The PDK used here is ASAP7 with modified .lib files: the timing, capacitance and power values were changed, while the .lef, .gds and wire RC files are unchanged. All results below are for the modified .lib, and differ from what the original PDK gives.

### src/rtl/light_timer.sv
// Seconds countdown timer with prescaler, expiry flag and end-of-run flicker.
// Optional LIGHT_TIMER_PAUSE_EN adds a t_pause input that freezes a running count.
module light_timer #(
    parameter int unsigned CLKS_PER_SEC = 100,
    parameter int unsigned FLICKER_SECS = 5,
    parameter int unsigned LEN_W        = 5
) (
    input  logic             clk,
    input  logic             reset,
    input  logic             t_start,
    input  logic [LEN_W-1:0] t_length,
`ifdef LIGHT_TIMER_PAUSE_EN
    input  logic             t_pause,
`endif
    output logic             t_done,
    output logic             t_flicker,
    output logic [LEN_W-1:0] t_remaining
);

    localparam int unsigned PRE_W = (CLKS_PER_SEC > 1) ? $clog2(CLKS_PER_SEC) : 1;
    localparam logic [PRE_W-1:0] PRE_MAX  = PRE_W'(CLKS_PER_SEC - 1);
    localparam logic [PRE_W-1:0] PRE_HALF = PRE_W'(CLKS_PER_SEC / 2);

    localparam logic [1:0] IDLE = 2'd0;
    localparam logic [1:0] RUN  = 2'd1;
    localparam logic [1:0] DONE = 2'd2;

    logic [1:0]       state;
    logic [PRE_W-1:0] pre;
    logic [LEN_W-1:0] rem;
    logic             done_r;
    logic             hold;

`ifdef LIGHT_TIMER_PAUSE_EN
    assign hold = t_pause;
`else
    assign hold = 1'b0;
`endif

    always_ff @(posedge clk or posedge reset) begin
        if (reset) begin
            state  <= IDLE;
            pre    <= '0;
            rem    <= '0;
            done_r <= 1'b0;
        end else if (t_start) begin
            rem    <= t_length;
            pre    <= '0;
            if (t_length != '0) begin
                state  <= RUN;
                done_r <= 1'b0;
            end else begin
                state  <= DONE;
                done_r <= 1'b1;
            end
        end else if (state == RUN && !hold) begin
            if (pre == PRE_MAX) begin
                pre <= '0;
                rem <= rem - LEN_W'(1);
                // last whole second has elapsed
                if (rem == LEN_W'(1)) begin
                    state  <= DONE;
                    done_r <= 1'b1;
                end
            end else begin
                pre <= pre + PRE_W'(1);
            end
        end
    end

    assign t_flicker   = (state == RUN) &&
                         (32'(rem) <= FLICKER_SECS) &&
                         (pre >= PRE_HALF);
    assign t_done      = done_r;
    assign t_remaining = rem;

endmodule

### config.mk
export PLATFORM = asap7
export DESIGN_NAME = light_timer
export DESIGN_NICKNAME = d
export VERILOG_FILES = /design/src/rtl/light_timer.sv
export SDC_FILE = /design/constraint.sdc
export NUM_CORES = 1
export LEC_CHECK = 0
export ABC_AREA = 1
export BUFFER_PORTS_ARGS = -buffer_cell BUFx4_ASAP7_75t_R
export CORE_MARGIN = 1
export CORE_UTILIZATION = 51
export CORNER = WC
export CTS_CLUSTER_DIAMETER = 20
export DETAILED_ROUTE_END_ITERATION = 7
export PLACE_DENSITY = 0.8
export SYNTH_ARGS = -nofsm -noshare
export SYNTH_HDL_FRONTEND = slang
export SYNTH_SLANG_ARGS = --single-unit
export WC_NLDM_LIB_FILES = /design/modified/asap7sc7p5t_AO_RVT_SS_nldm_211120.lib /design/modified/asap7sc7p5t_INVBUF_RVT_SS_nldm_220122.lib /design/modified/asap7sc7p5t_OA_RVT_SS_nldm_211120.lib /design/modified/asap7sc7p5t_SIMPLE_RVT_SS_nldm_211120.lib /design/modified/asap7sc7p5t_SEQ_RVT_SS_nldm_220123.lib
### constraint.sdc
# times in ps, capacitances in fF
create_clock -name clk -period 320 [get_ports clk]
set_input_delay 64 -clock clk [delete_from_list [all_inputs] [get_ports clk]]
set_output_delay 64 -clock clk [all_outputs]
set_load 5 [all_outputs]
### asap7_excerpts/config.mk
# Some lines of asap7/config.mk
# The design's config.mk overrides what is set with ?=.
export DONT_USE_CELLS          = *x1p*_ASAP7* *xp*_ASAP7*
export DONT_USE_CELLS          += SDF* ICG*
export IO_PLACER_H             ?= M4
export IO_PLACER_V             ?= M5
export PLACE_DENSITY ?= 0.60
export MIN_ROUTING_LAYER       ?= M2
export MIN_CLK_ROUTING_LAYER   ?= M4
export MAX_ROUTING_LAYER       ?= M7
### asap7_excerpts/tech.lef
# Some lines of asap7/lef/asap7_tech_1x_201209.lef
LAYER M2
  TYPE ROUTING ;
  DIRECTION HORIZONTAL ;
  WIDTH 0.018 ;
  PITCH 0.045 0.036 ;
END M2
LAYER M3
  TYPE ROUTING ;
  DIRECTION VERTICAL ;
  PITCH 0.036 ;
  WIDTH 0.018 ;
END M3
LAYER M4
  TYPE ROUTING ;
  DIRECTION HORIZONTAL ;
  PITCH 0.048 ;
  WIDTH 0.024 ;
END M4
LAYER M5
  TYPE ROUTING ;
  DIRECTION VERTICAL ;
  PITCH 0.048 ;
  WIDTH 0.024 ;
END M5
LAYER M6
  TYPE ROUTING ;
  DIRECTION HORIZONTAL ;
  PITCH 0.064 ;
  WIDTH 0.032 ;
END M6
LAYER M7
  TYPE ROUTING ;
  DIRECTION VERTICAL ;
  PITCH 0.064 ;
  WIDTH 0.032 ;
  TYPE ROUTING ;
  DIRECTION VERTICAL ;
END M7
# Some lines of asap7/lef/asap7sc7p5t_28_R_1x_220121a.lef
SITE asap7sc7p5t
  CLASS CORE ;
  SIZE 0.054 BY 0.270 ;
END asap7sc7p5t
### asap7_excerpts/setRC.tcl
# Some lines of asap7/setRC.tcl
# kohm/um and fF/um, for estimates until the routed wires are extracted.
set_layer_rc -layer M2 -resistance 4.62311E-02 -capacitance 1.84542E-01
set_layer_rc -layer M3 -resistance 3.63251E-02 -capacitance 1.53955E-01
set_layer_rc -layer M4 -resistance 2.03083E-02 -capacitance 1.89434E-01
set_layer_rc -layer M5 -resistance 1.93005E-02 -capacitance 1.71593E-01
set_layer_rc -layer M6 -resistance 1.18619E-02 -capacitance 1.76146E-01
set_layer_rc -layer M7 -resistance 1.25311E-02 -capacitance 1.47030E-01
set_wire_rc -signal -resistance 3.23151E-02 -capacitance 1.73323E-01
set_wire_rc -clock -resistance 5.13971E-02 -capacitance 1.44549E-01
### asap7_excerpts/modified/cells.lib
/* modified .lib (not the original values) */
/* Excerpt of the modified library that the flow read. Cells: for some kinds of gate, the type with
   the most instances after synthesis of run 1. It also covers part of the worst setup path after
   layout of run 1. Delay tables are given for some arcs of that path, cut to the rows and columns
   near its slews and loads. The other tables are samples, cut to their first index points. All
   files have the units and conditions of the first. Everything else is left out. */
/* /design/modified/asap7sc7p5t_AO_RVT_SS_nldm_211120.lib (modified) */
library (asap7sc7p5t_AO_RVT_SS_nldm_211120) {
  delay_model : table_lookup;
  capacitive_load_unit (1,ff);
  leakage_power_unit : "1pW";
  time_unit : "1ps";
  voltage_unit : "1V";
  nom_voltage : 0.63;
  lu_table_template (delay_template_7x7_x1) {
    variable_1 : input_net_transition;
    variable_2 : total_output_net_capacitance;
  }
  cell (AO21x1_ASAP7_75t_R) {
    area : 0.08748;
    leakage_power () {
      value : 1595.57;
    }
    pin (Y) {
      direction : output;
      function : "(A1 * A2) + (B)";
      timing () {
        related_pin : "A2";
        timing_sense : positive_unate;
        timing_type : combinational;
        cell_rise (delay_template_7x7_x1) {
          index_1 ("20, 40, 80");
          index_2 ("0.72, 1.44");
          values ( \
            "24.2563, 28.5787", \
            "28.8845, 33.2469", \
            "35.1212, 39.5662" \
          );
        }
      }
    }
    pin (A1) {
      direction : input;
      capacitance : 0.411605;
      rise_capacitance : 0.411605;
      fall_capacitance : 0.405648;
    }
    pin (A2) {
      direction : input;
      capacitance : 0.422602;
      rise_capacitance : 0.422411;
      fall_capacitance : 0.422602;
    }
    pin (B) {
      direction : input;
      capacitance : 0.423313;
      rise_capacitance : 0.420273;
      fall_capacitance : 0.423313;
    }
  }
}
/* /design/modified/asap7sc7p5t_INVBUF_RVT_SS_nldm_220122.lib (modified) */
library (asap7sc7p5t_INVBUF_RVT_SS_nldm_211120) {
  lu_table_template (delay_template_7x7_x1) {
    variable_1 : input_net_transition;
    variable_2 : total_output_net_capacitance;
  }
  cell (BUFx6f_ASAP7_75t_R) {
    area : 0.1458;
    leakage_power () {
      value : 7751.06;
    }
    pin (Y) {
      direction : output;
      function : "A";
      timing () {
        related_pin : "A";
        timing_sense : positive_unate;
        timing_type : combinational;
        cell_rise (delay_template_7x7_x1) {
          index_1 ("5, 10, 20");
          index_2 ("2.88, 5.76, 11.52");
          values ( \
            "22.1762, 26.267, 33.5251", \
            "24.2302, 28.3907, 35.5883", \
            "28.1775, 32.2342, 39.4309" \
          );
        }
      }
    }
    pin (A) {
      direction : input;
      capacitance : 0.817045;
      rise_capacitance : 0.817045;
      fall_capacitance : 0.816155;
    }
  }
  cell (INVx1_ASAP7_75t_R) {
    area : 0.04374;
    leakage_power () {
      value : 763.731;
    }
    pin (Y) {
      direction : output;
      function : "!A";
      timing () {
        related_pin : "A";
        timing_sense : negative_unate;
        timing_type : combinational;
        cell_rise (delay_template_7x7_x1) {
          index_1 ("5, 10");
          index_2 ("0.72, 1.44");
          values ( \
            "12.7181, 18.7178", \
            "14.983, 21.0241" \
          );
        }
      }
    }
    pin (A) {
      direction : input;
      capacitance : 0.497739;
      rise_capacitance : 0.497739;
      fall_capacitance : 0.497176;
    }
  }
}
/* /design/modified/asap7sc7p5t_OA_RVT_SS_nldm_211120.lib (modified) */
library (asap7sc7p5t_OA_RVT_SS_nldm_211120) {
  lu_table_template (delay_template_7x7_x1) {
    variable_1 : input_net_transition;
    variable_2 : total_output_net_capacitance;
  }
  power_lut_template (power_template_7x7_x1) {
    variable_1 : input_transition_time;
    variable_2 : total_output_net_capacitance;
  }
  cell (OAI21x1_ASAP7_75t_R) {
    area : 0.11664;
    leakage_power () {
      value : 1508.28;
    }
    pin (Y) {
      direction : output;
      function : "(!A1 * !A2) + (!B)";
      timing () {
        related_pin : "A1";
        timing_sense : negative_unate;
        timing_type : combinational;
        cell_rise (delay_template_7x7_x1) {
          index_1 ("5, 10, 20");
          index_2 ("0.72, 1.44");
          values ( \
            "12.3919, 16.2264", \
            "13.5488, 17.3651", \
            "16.0297, 19.8556" \
          );
        }
      }
      internal_power () {
        related_pin : "B";
        when : "(!A1 * A2)";
        rise_power (power_template_7x7_x1) {
          index_1 ("5, 10, 20");
          index_2 ("0.72, 1.44");
          values ( \
            "0.236885, 0.239849", \
            "0.232674, 0.235632", \
            "0.226996, 0.23098" \
          );
        }
      }
    }
    pin (A1) {
      direction : input;
      capacitance : 1.06937;
      rise_capacitance : 1.06937;
      fall_capacitance : 1.05922;
    }
    pin (A2) {
      direction : input;
      capacitance : 0.909342;
      rise_capacitance : 0.909342;
      fall_capacitance : 0.907399;
    }
    pin (B) {
      direction : input;
      capacitance : 1.21426;
      rise_capacitance : 1.21331;
      fall_capacitance : 1.21426;
    }
  }
}
/* /design/modified/asap7sc7p5t_SIMPLE_RVT_SS_nldm_211120.lib (modified) */
library (asap7sc7p5t_SIMPLE_RVT_SS_nldm_211120) {
  lu_table_template (delay_template_7x7_x1) {
    variable_1 : input_net_transition;
    variable_2 : total_output_net_capacitance;
  }
  power_lut_template (power_template_7x7_x1) {
    variable_1 : input_transition_time;
    variable_2 : total_output_net_capacitance;
  }
  cell (AND2x2_ASAP7_75t_R) {
    area : 0.08748;
    leakage_power () {
      value : 3590.95;
    }
    pin (Y) {
      direction : output;
      function : "(A * B)";
    }
    pin (A) {
      direction : input;
      capacitance : 0.478821;
      rise_capacitance : 0.478821;
      fall_capacitance : 0.467755;
    }
    pin (B) {
      direction : input;
      capacitance : 0.524715;
      rise_capacitance : 0.52418;
      fall_capacitance : 0.524715;
    }
  }
  cell (AND3x1_ASAP7_75t_R) {
    area : 0.08748;
    pin (Y) {
      direction : output;
      function : "(A * B * C)";
      timing () {
        related_pin : "B";
        timing_sense : positive_unate;
        timing_type : combinational;
        cell_rise (delay_template_7x7_x1) {
          index_1 ("10, 20, 40");
          index_2 ("0.72, 1.44, 2.88");
          values ( \
            "26.8996, 31.4396, 39.3287", \
            "28.7683, 33.2918, 41.1881", \
            "32.401, 36.8999, 44.7837" \
          );
        }
      }
    }
    pin (A) {
      direction : input;
      capacitance : 0.587075;
      rise_capacitance : 0.585339;
      fall_capacitance : 0.587075;
    }
    pin (B) {
      direction : input;
      capacitance : 0.546912;
      rise_capacitance : 0.546912;
      fall_capacitance : 0.537123;
    }
    pin (C) {
      direction : input;
      capacitance : 0.546067;
      rise_capacitance : 0.546067;
      fall_capacitance : 0.534386;
    }
  }
  cell (NAND2x1_ASAP7_75t_R) {
    area : 0.08748;
    leakage_power () {
      value : 1213.68;
    }
    pin (Y) {
      direction : output;
      function : "(!A) + (!B)";
      timing () {
        related_pin : "A";
        timing_sense : negative_unate;
        timing_type : combinational;
        cell_rise (delay_template_7x7_x1) {
          index_1 ("5, 10");
          index_2 ("0.72, 1.44, 2.88");
          values ( \
            "12.3789, 16.3041, 23.989", \
            "13.7386, 17.6975, 25.4143" \
          );
        }
      }
      internal_power () {
        related_pin : "B";
        rise_power (power_template_7x7_x1) {
          index_1 ("5, 10");
          index_2 ("0.72, 1.44");
          values ( \
            "0.0944487, 0.097403", \
            "0.0905697, 0.0942688" \
          );
        }
      }
    }
    pin (A) {
      direction : input;
      capacitance : 0.675176;
      rise_capacitance : 0.675176;
      fall_capacitance : 0.651467;
    }
    pin (B) {
      direction : input;
      capacitance : 0.674844;
      rise_capacitance : 0.674777;
      fall_capacitance : 0.674844;
    }
  }
  cell (NOR2x1_ASAP7_75t_R) {
    area : 0.08748;
    pin (Y) {
      direction : output;
      function : "(!A * !B)";
      timing () {
        related_pin : "A";
        timing_sense : negative_unate;
        timing_type : combinational;
        cell_rise (delay_template_7x7_x1) {
          index_1 ("40, 80, 160");
          index_2 ("1.44, 2.88, 5.76");
          values ( \
            "32.0948, 43.3225, 64.477", \
            "39.075, 52.5091, 75.9228", \
            "47.1484, 64.8013, 93.778" \
          );
        }
      }
    }
    pin (A) {
      direction : input;
      capacitance : 0.676948;
      rise_capacitance : 0.657426;
      fall_capacitance : 0.676948;
    }
    pin (B) {
      direction : input;
      capacitance : 0.688071;
      rise_capacitance : 0.688071;
      fall_capacitance : 0.68683;
    }
  }
  cell (NOR2x2_ASAP7_75t_R) {
    area : 0.1458;
    leakage_power () {
      value : 2948.52;
    }
    pin (Y) {
      direction : output;
      function : "(!A * !B)";
    }
    pin (A) {
      direction : input;
      capacitance : 1.30329;
      rise_capacitance : 1.26615;
      fall_capacitance : 1.30329;
    }
    pin (B) {
      direction : input;
      capacitance : 1.3876;
      rise_capacitance : 1.3876;
      fall_capacitance : 1.38578;
    }
  }
  cell (OR3x1_ASAP7_75t_R) {
    area : 0.08748;
    leakage_power () {
      value : 1345.95;
    }
    pin (Y) {
      direction : output;
      function : "(A) + (B) + (C)";
      timing () {
        related_pin : "A";
        timing_sense : positive_unate;
        timing_type : combinational;
        cell_rise (delay_template_7x7_x1) {
          index_1 ("5, 10, 20");
          index_2 ("0.72, 1.44");
          values ( \
            "13.4756, 16.8894", \
            "14.6972, 18.1278", \
            "17.1335, 20.5459" \
          );
        }
      }
    }
    pin (A) {
      direction : input;
      capacitance : 0.565654;
      rise_capacitance : 0.565654;
      fall_capacitance : 0.564892;
    }
    pin (B) {
      direction : input;
      capacitance : 0.52623;
      rise_capacitance : 0.519438;
      fall_capacitance : 0.52623;
    }
    pin (C) {
      direction : input;
      capacitance : 0.526767;
      rise_capacitance : 0.517565;
      fall_capacitance : 0.526767;
    }
  }
  cell (TIEHIx1_ASAP7_75t_R) {
    area : 0.04374;
    leakage_power () {
      value : 1.10595;
    }
    pin (H) {
      direction : output;
      function : "1";
    }
  }
  cell (XOR2x2_ASAP7_75t_R) {
    area : 0.16038;
    leakage_power () {
      value : 4147.33;
    }
    pin (Y) {
      direction : output;
      function : "(A * !B) + (!A * B)";
      timing () {
        related_pin : "A";
        timing_sense : positive_unate;
        timing_type : combinational;
        when : "!B";
        cell_rise (delay_template_7x7_x1) {
          index_1 ("5, 10, 20");
          index_2 ("1.44, 2.88");
          values ( \
            "38.552, 45.6777", \
            "40.2519, 47.3624", \
            "43.1802, 50.2905" \
          );
        }
      }
    }
    pin (A) {
      direction : input;
      capacitance : 0.601551;
      rise_capacitance : 0.55629;
      fall_capacitance : 0.601551;
    }
    pin (B) {
      direction : input;
      capacitance : 0.639821;
      rise_capacitance : 0.639821;
      fall_capacitance : 0.634138;
    }
  }
}
/* /design/modified/asap7sc7p5t_SEQ_RVT_SS_nldm_220123.lib (modified) */
library (asap7sc7p5t_SEQ_RVT_SS_nldm_220123) {
  lu_table_template (delay_template_7x7) {
    variable_1 : input_net_transition;
    variable_2 : total_output_net_capacitance;
  }
  power_lut_template (passive_power_template_7x1) {
    variable_1 : input_transition_time;
  }
  cell (DFFASRHQNx1_ASAP7_75t_R) {
    area : 0.37908;
    leakage_power () {
      value : 3123.42;
    }
    pin (QN) {
      direction : output;
      function : "IQN";
      timing () {
        related_pin : "CLK";
        timing_sense : non_unate;
        timing_type : rising_edge;
        cell_fall (delay_template_7x7) {
          index_1 ("20, 40");
          index_2 ("1.44, 2.88");
          values ( \
            "76.1838, 87.5464", \
            "81.7072, 93.0776" \
          );
        }
      }
    }
    pin (CLK) {
      direction : input;
      capacitance : 0.342846;
      rise_capacitance : 0.342846;
      fall_capacitance : 0.342383;
      internal_power () {
        when : "(!D * !RESETN * !SETN * !QN)";
        rise_power (passive_power_template_7x1) {
          index_1 ("5, 10");
          values ( \
            "0.14222, 0.141166" \
          );
        }
      }
    }
    pin (D) {
      direction : input;
      capacitance : 0.416971;
      rise_capacitance : 0.416971;
      fall_capacitance : 0.412137;
    }
    pin (RESETN) {
      direction : input;
      capacitance : 0.55618;
      rise_capacitance : 0.55618;
      fall_capacitance : 0.553842;
    }
    pin (SETN) {
      direction : input;
      capacitance : 0.810864;
      rise_capacitance : 0.810864;
      fall_capacitance : 0.810461;
    }
    ff (IQN,IQNN) {
      clear : "!SETN";
      clocked_on : "CLK";
      next_state : "!D";
      preset : "!RESETN";
    }
  }
}
(results with the modified .lib)
[Word level (Yosys, flattened, before mapping)]
Cells that the tools add are included.
Operators by class
  add/sub/neg operators: 2
  order comparisons: 2
  eq/ne operators: 3
  mux-type cells: 16
  reduce and logical (&&, ||, !) cells: 8
Operator list (count)
  $mux W7: 3
  $mux W5: 3
  $mux W2: 5
  $add A7 B1 Y7 const B: 1
  $eq A7 B7 Y1 const B: 1
  $ge A7 B6 Y1 const B: 1
  $reduce_bool A2 Y1: 3
  $eq A5 B1 Y1 const B: 1
  $le A5 B3 Y1 const B: 1
  $mux W1: 5
  $reduce_bool A5 Y1: 1
  $sub A5 B1 Y5 const B: 1
  $reduce_and A3 Y1: 1
  $eq A2 B1 Y1 const B: 1
  $logic_and A1 B1 Y1: 2
  $reduce_and A2 Y1: 1
Storage, ports and cells
  flip-flop bits (word level): 15
  bits of input ports: 8
  output and inout port bits: 7
  logic and storage cells: 35

[Depth between registers and ports, before layout]
Gate-level depths: netlist of run 1.
  word-level depth: 5
  mapped depth: 7
  depth with buffers taken out: 7

[Least setup slack after synthesis of run 1]
Ideal clock, no wire load.
  kind: flip-flop to flip-flop
  start point: reg pre[1]
  end point: reg rem[4] (netlist: t_remaining[4])
  setup time: 27.5 ps
  data arrival time: 239.6 ps
  required time: 292.5 ps
  setup slack: 52.9 ps
  cell stages (with the launch flop): 8
  path buffers: 1
  period minus slack after synthesis: 267.1 ps
  cells stage by stage: DFFASRHQNx1 > NOR2x2 > NAND2x2 > OAI21x1 > NAND2x2 > BUFx12f > OAI21x1 > NAND2x2
Between the ends
  word-level cells in the longest chain between the ends: 3
RTL lines
  from (decl): RTL line 29  | logic [PRE_W-1:0] pre;
  from (signal assigned): RTL line 66  | pre <= pre + PRE_W'(1);
  $eq A7 B7 Y1: RTL line 57  | if (pre == PRE_MAX) begin
  $reduce_bool A2 Y1 (no line)
  $reduce_and A2 Y1 (no line)
  to (signal assigned): RTL line 47  | rem <= t_length;
  to (signal assigned): RTL line 59  | rem <= rem - LEN_W'(1);
  to (decl): RTL line 30  | logic [LEN_W-1:0] rem;
No other way between the ends.
A chain may end at the register's enable or synchronous reset.

[Worst setup path after layout of run 1]
  start point: reg pre[5]
  end point: out t_flicker
Between the ends
  word-level cells in the longest chain between the ends: 2
RTL lines
  $ge A7 B6 Y1: RTL line 73  | (pre >= PRE_HALF);
  $logic_and A1 B1 Y1: RTL line 72  | (32'(rem) <= FLICKER_SECS) &&
  to (decl): RTL line 16  | output logic t_flicker,
No other way between the ends.

[Use of the excerpt's cells after synthesis of run 1]
Instances and area
  NAND2x1: count 16, area of all instances 1.400 um2
  DFFASRHQNx1: count 14, area of all instances 5.307 um2
  INVx1: count 11, area of all instances 0.481 um2
  OAI21x1: count 8, area of all instances 0.933 um2
  AND2x2: count 8, area of all instances 0.700 um2
  AO21x1: count 6, area of all instances 0.525 um2
  OR3x1: count 4, area of all instances 0.350 um2
  BUFx6f: count 3, area of all instances 0.437 um2
  NOR2x2: count 3, area of all instances 0.437 um2
  AND3x1: count 3, area of all instances 0.262 um2
  NOR2x1: count 3, area of all instances 0.262 um2
  XOR2x2: count 1, area of all instances 0.160 um2
  TIEHIx1: count 1, area of all instances 0.044 um2
  types not in the excerpt (13): count 40, area of all instances 4.884 um2
  total: count 121, area of all instances 16.184 um2

[Slew, load and delay along the final worst setup path of run 1]
Loads are pin plus wire capacitance. Wire resistance can move a delay away from a plain table lookup.
Start of the path
  kind: flip-flop to output port
  clock arrival at the launching flip-flop: 62.1 ps
Arc by arc
  DFFASRHQNx1: arc CLK to QN, edge in and out rise to fall, input wire delay 0.0 ps, input transition 36.2 ps, load capacitance 2.09 fF, arc delay 85.6 ps, arrival at the output 147.7 ps
  NOR2x1: arc A to Y, edge in and out fall to rise, input wire delay 0.3 ps, input transition 42.2 ps, load capacitance 1.55 fF, arc delay 33.3 ps, arrival at the output 181.3 ps
  AO21x1: arc A2 to Y, edge in and out rise to rise, input wire delay 0.1 ps, input transition 39.6 ps, load capacitance 0.80 fF, arc delay 29.3 ps, arrival at the output 210.7 ps
  AND3x1: arc B to Y, edge in and out rise to rise, input wire delay 0.1 ps, input transition 15.7 ps, load capacitance 0.96 fF, arc delay 29.4 ps, arrival at the output 240.2 ps
  BUFx6f: arc A to Y, edge in and out rise to rise, input wire delay 0.1 ps, input transition 17.8 ps, load capacitance 5.10 fF, arc delay 30.2 ps, arrival at the output 270.6 ps
End of the path
  data arrival time: 271.0 ps
  required time: 256.0 ps
  setup slack: -15.0 ps

(results with the modified .lib)
==> results of run 1 <==
## flip-flops by register name (all words and copies together) (netlist names)
name / flops
pre: 7
state: 2
t_remaining: 5
## where the power goes
| group | switching, mW | total, mW | internal [mW] |
|---|---|---|---|
| Combinational | 0.0360 | 0.0578 | 0.0215 |
| Clock | 0.0106 | 0.0144 | 0.00384 |
| Sequential | 0.00576 | 0.0305 | 0.0247 |
| Total | 0.0524 | 0.103 | 0.0501 |
## layout by cell type, fill, tap and decap left out
cell type and count:
INVx2 7, INVx5 1, AOI211x1 1, AND2x2 8
OR4x1 1, NOR2x1 3, AND3x4 1, OR2x2 1
DFFASRHQNx1 14, NOR2x2 3, OA21x2 6, OR3x1 4
AOI221x1 1, NAND2x2 9, AO21x1 6, OAI21x1 8
INVx3 1, NAND3x1 5, AND3x1 3, BUFx2 3
TIEHIx1 14, BUFx6f 14, NAND2x1 16, BUFx4 13
AOI21x1 4, XOR2x2 1, INVx1 11
## worst max-delay path, delay by kind of cell (launching register included)
kind,cells,cell delay [ps]
buf+inv,1,30
compound gates,1,29
simple gates,2,63
flops,1,86
## logic make-up (layout without fill, tap and decap cells)
family	Yosys count	count (layout)
other	1	14
AO/OA/AOI/OAI	26	26
XOR/XNOR	1	1
flip-flops	14	14
buffers and inverters	25	50
AND/OR/NAND/NOR	54	54
## routing by layer
| layer | GRT usage | vias up | part of all wire |
|---|---|---|---|
| M1 | - | 443 | - |
| M2 | 0.135 | 605 | 0.37 |
| M3 | 0.121 | 48 | 0.53 |
| M4 | 0.0163 | 11 | 0.065 |
| M5 | 0.0188 | 0 | 0.022 |
| M6 | 0 | 0 | 0 |
| M7 | 0 | - | 0 |
## cell type report
type	instances	share of cell area
Clock buffer	3	0.0105
Inverter	20	0.0513
Multi-Input combinational cell	81	0.434
Sequential cell	14	0.256
Tap cell	40	0.0563
Tie cell	14	0.0295
Timing Repair Buffer	27	0.162
## what timing repair did
action                                 in CTS  in global routing
setup endpoints to repair                   1                  3
endpoints found under the hold margin       0                  0
setup buffers                               7                  3
pin swaps                                   2                  2
gates cloned                                0                  0
gates resized for setup                     2                  1
## final timing paths
kind                                            from                    endpoint  slack (ps)  cells after the start
worst max register to register  state[0]$_DFFE_PP0P_          pre[6]$_DFFE_PP0P_          30                      8
worst min-delay path                         t_start          pre[1]$_DFFE_PP0P_          42                      2
worst max-delay path              pre[5]$_DFFE_PP0P_                   t_flicker         -15                      4
max in group asynchronous                      reset  t_remaining[4]$_DFFE_PP0P_         209                      2
min in group asynchronous                      reset  t_remaining[1]$_DFFE_PP0P_          75                      2
worst min register to register  state[1]$_DFFE_PP0P_        state[1]$_DFFE_PP0P_          74                      1
## metrics by stage
| step | hold slack, ps | power [mW] | utilization | worst slack [ps] | instances |
|---|---|---|---|---|---|
| after floorplan | 70.1 | 0.0750 | - | 52.9 | 134 |
| after global placement | 73.5 | 0.0838 | 0.633 | 34.6 | 186 |
| after detailed placement | 75.8 | 0.0848 | 0.633 | 35.0 | 186 |
| after CTS | 39.7 | 0.101 | 0.675 | -13.9 | 196 |
| after global routing | 38.5 | 0.108 | 0.690 | -25.4 | 199 |
| final | 41.7 | 0.103 | 0.690 | -15.0 | 199 |
==> reports/metrics.yaml, run 1 <==
synthFlopType: "DFFASRHQNx1"
antennaDiodeCount: 0
grt_max_degree: 15
critPathSlowestCell: "DFFASRHQNx1"
leakagePower_nw: 274
cp_max_fo: 2
end_kind: "primary output"
vias: 1107
avgRoutedWirePerCell_um: 1.39
peakVddDrop_mv: 3.76
initial_core_util: 0.539
setup_viol: 1
drv_cap: 0
dr.pass1.iters: 4
dr_wl_m3_um: 148
crit_chain: "NOR2x1, AO21x1, AND3x1, BUFx6f"
fin_crit_ps: 335
cts_tree: "built"
yosysWarnings: 1
drive_above_1_share: 0.428
vias_per_cell: 5.56
final_net_count: 169
yosys-top-cells-area: "DFFASRHQNx1, NAND2x1, NAND2x2"
yosysMostFrequentCell: "NAND2x1"
ys_seq_area_frac: 0.328
yosysUniqueCellTypes: 26
hold_path.class: "in -> reg"
fin_area_um2: 20.7
synth-simple-area-share: 0.366
fin_setup_tns_ps: -15.0
final-seq-area_um2: 5.31
htreeDepth: 1
period_share: 1.05
grtUsageTotal: 0.0596
synthToLayoutAreaGrowth_pct: 28.1
synth_async_sr_flop_share: 1.00
cellPowerDensity_nw_per_um2: 4950
yosys-top-cells-count: "NAND2x1, DFFASRHQNx1, INVx1"
slew_headroom: 0.382
violations: "setup timing"
syn-mean-instance-area_um2: 0.134
hpwl_um: 210
multi_input_area_um2: 9.00
die-width_um: 7.63
drtIter0Drc: 3
synth_comb_area_leader: "simple AND/OR/NAND/NOR gates"
grt_pass1_vias: 1054
cts_buffers: 3
cp.required_ps: 256
port_buffers: 14
syn_inst: 121
synth_xor_area_frac: 0.00991
yosysTopAreaCell: "DFFASRHQNx1"
clkTransAtPathRegs_ps: 36
tightest_slew_ps: 198
grt_setup_unrepaired: "true"
num_io_pins: 15
slew_violations: 0
outcome: "complete, but fails checks"
fp.dieArea_um2: 58.3
ys_ff_latch: 14
num_rows: 20
fmax_ghz: 2.98
postRouteAntennaNets: 0
cts_sinks: 14
postCtsHoldBufs: 0
place_congestion: 0.481
finalWirelength_um: 277
critPathKind: "reg -> out"
fillCellCount: 168
setup_ws_ps: -15.0
core_area_um2: 30.0
critPathMaxStageDelay_ps: 86
syn_area_um2: 16.2
grt.overflow.total: 0
cts-root-buf: "BUFx2"
crit_arrival_ps: 271
startpoint_type: "flip-flop"
synth_fa_ha_area_frac: 0
grt_pass1_wl_um: 458
finalHoldViolations: 0
clk_latency_ps: 62
post_dp_cell_area_um2: 19.0
synth_compound_area_frac: 0.180
dr_wl_m4_um: 18
drt_drc_violations_left: 0
wl_m2_um: 103
cts_buffer_depth: 2
synth_top_area_frac: 0.328
die_h_um: 7.63
skew_ps: 3.56
No activity file was read; power rests on OpenSTA's default activity.
==> inputs of run 2 (changes only) <==
Settings changed: GPL_TIMING_DRIVEN set to 0.
(results with the modified .lib)
==> run 2 against run 1 <==
  * The run still ends with setup timing unresolved
  * Total power up 0.17%
  * Combinational power hardly changed
  * Clock skew increased by 0.28 ps
  * Fmax barely moved
  * Critical path type unchanged
==> reports/metrics.yaml, run 2 (synthesized netlist as in run 1, its figures left out) <==
outcome: "complete, but fails checks"
violations: "setup timing"
hpwl_um: 209  # -0.76%
grt-busiest-layer: "M2"
postRouteAntennaNets: 0  # unchanged
leakagePower_nw: 269  # -1.8%
cp.required_ps: 256  # about the same
avgRoutedWirePerCell_um: 1.40  # +0.87%
place_congestion: 0.475  # -1.2%
grtUsageTotal: 0.0622  # +0.00260
final_common_cell: "NAND2x1"
end_kind: "primary output"
setup_ws_ps: -14.8  # +0.247 ps
wl_m2_um: 103  # unchanged
cts_tree: "built"
drive_above_1_share: 0.424  # -0.00362
synthToLayoutAreaGrowth_pct: 28.0  # about the same
cellPowerDensity_nw_per_um2: 4970  # +0.24%
reg2reg_slack_ps: 24  # -6 ps
core_area_um2: 30.0  # unchanged
cts-root-buf: "BUFx2"
htreeDepth: 1  # unchanged
tightest_slew_ps: 201  # +3.54 ps
cts_buffer_depth: 2  # unchanged
m3_usage: 0.131  # +0.00971
num_rows: 20  # unchanged
fin_hold_ws_ps: 21.2  # -20.6 ps
finalHoldViolations: 0  # unchanged
final_net_count: 168  # -0.59%
hold_start: "t_start"
crit_arrival_ps: 271  # about the same
clk_latency_ps: 63  # about the same
regMostFlops: "pre"
critPathLaunch: "pre[4]$_DFFE_PP0P_"
fmax_ghz: 2.99  # about the same
critPathSlowestCell: "DFFASRHQNx1"
worst-path-buf-inv: 1  # unchanged
critPathTopFamily: "flip-flops"
largest_reg_flops: 7  # unchanged
cts_sinks: 14  # unchanged
hold_path.class: "in -> reg"
grt_pass1_wl_um: 469  # +2.4%
cp_max_fo: 3  # +1
antennaDiodeCount: 0  # unchanged
drtIter0Drc: 17  # +14
grt_max_degree: 15  # unchanged
drt_drc_violations_left: 0  # unchanged
dr_wl_m4_um: 16  # -11%
grt_setup_unrepaired: "true"
grt_pass1_vias: 1081  # +2.6%
use_m2: 0.133  # -0.00194
power_mw: 0.103  # +0.17%
postCtsHoldBufs: 0  # unchanged
clkTransAtPathRegs_ps: 37  # about the same
die_h_um: 7.63  # unchanged
num_io_pins: 15  # unchanged
fin_crit_ps: 335  # -0.247 ps
r2r_start: "state[0]$_DFFE_PP0P_"
period_share: 1.05  # about the same
slew_violations: 0  # unchanged
finalWirelength_um: 278  # +0.36%
crit_chain: "NOR2x1, AO21x1, AND3x1, BUFx6f"
final_cell_mix: "NAND2x1, DFFASRHQNx1, TIEHIx1, BUFx6f"
skew_ps: 3.83  # +0.275 ps
setup_viol: 1  # unchanged
peakVddDrop_mv: 4.04  # +7.5%
critPathMaxStageDelay_ps: 88  # +3 ps
port_buffers: 13  # -1
use_m4: 0.0198  # +0.00353
vias_per_cell: 5.52  # -0.77%
dr.pass1.iters: 3  # -1
slew_headroom: 0.371  # -0.0111
vias: 1093  # -1.3%
initial_core_util: 0.539  # unchanged
cts_buffers: 3  # unchanged
fp.dieArea_um2: 58.3  # unchanged
dr_wl_m3_um: 145  # -2.0%
critPathKind: "reg -> out"
dp_slack_ps: 25.2  # -9.87 ps
die-width_um: 7.63  # unchanged
drv_cap: 0  # unchanged
grt.overflow.total: 0  # unchanged
startpoint_type: "flip-flop"
[run 2: cell count changes in the layout (fill, tap and decap cells not counted), sizes merged]
cell,delta
BUF,-1
[run 2: worst paths after layout]
kind / to / depth (start not counted)
worst min register to register: state[1]$_DFFE_PP0P_ / 1
worst max register to register: pre[6]$_DFFE_PP0P_ / 8
worst min-delay path: pre[1]$_DFFE_PP0P_ / 2
min in group asynchronous: state[0]$_DFFE_PP0P_ / 2
worst max-delay path: t_flicker / 4
max in group asynchronous: t_remaining[3]$_DFFE_PP0P_ / 2
[run 2: report_power, final]
group	leakage [nW]	total [mW]	internal [mW]	switching, mW
Combinational	242	0.0580	0.0218	0.0360
Clock	3.88	0.0146	0.00384	0.0107
Sequential	23.2	0.0303	0.0247	0.00555
[run 2: cell type report]
| type | count | area [um^2] |
|---|---|---|
| tie cells | 14 | 0.612 |
| multi-input cells | 81 | 9.00 |
| repair buffers | 22 | 2.70 |
| well taps | 40 | 1.17 |
| flip-flops and latches | 14 | 5.31 |
| inverters | 20 | 1.08 |
| plain buffers | 4 | 0.642 |
| fillers | 158 | 9.32 |
| clock buffers | 3 | 0.219 |
[run 2: per-layer routing]
layer	share of wire	up-vias
M5	0.047	0
M2	0.37	591
M7	0	-
M3	0.52	47
M6	0	0
M1	-	441
M4	0.058	14
[run 2: metrics by stage]
stage	area, um^2	std cells	utilization	setup TNS (ps)
floorplan	16.8	134	-	0
global placement	19.2	187	0.641	0
detailed placement	19.2	187	0.641	0
CTS	20.3	195	0.675	-18.2
global route	20.7	198	0.690	-26.6
finish	20.7	198	0.690	-14.8
[run 2: timing repair]
action | in CTS | in global routing
hold endpoints to repair | 0 | 0
setup endpoints to repair | 1 | 4
pin swaps | 1 | 2
setup buffers | 5 | 4
resized for setup | 4 | 1
gates cloned | 0 | 0
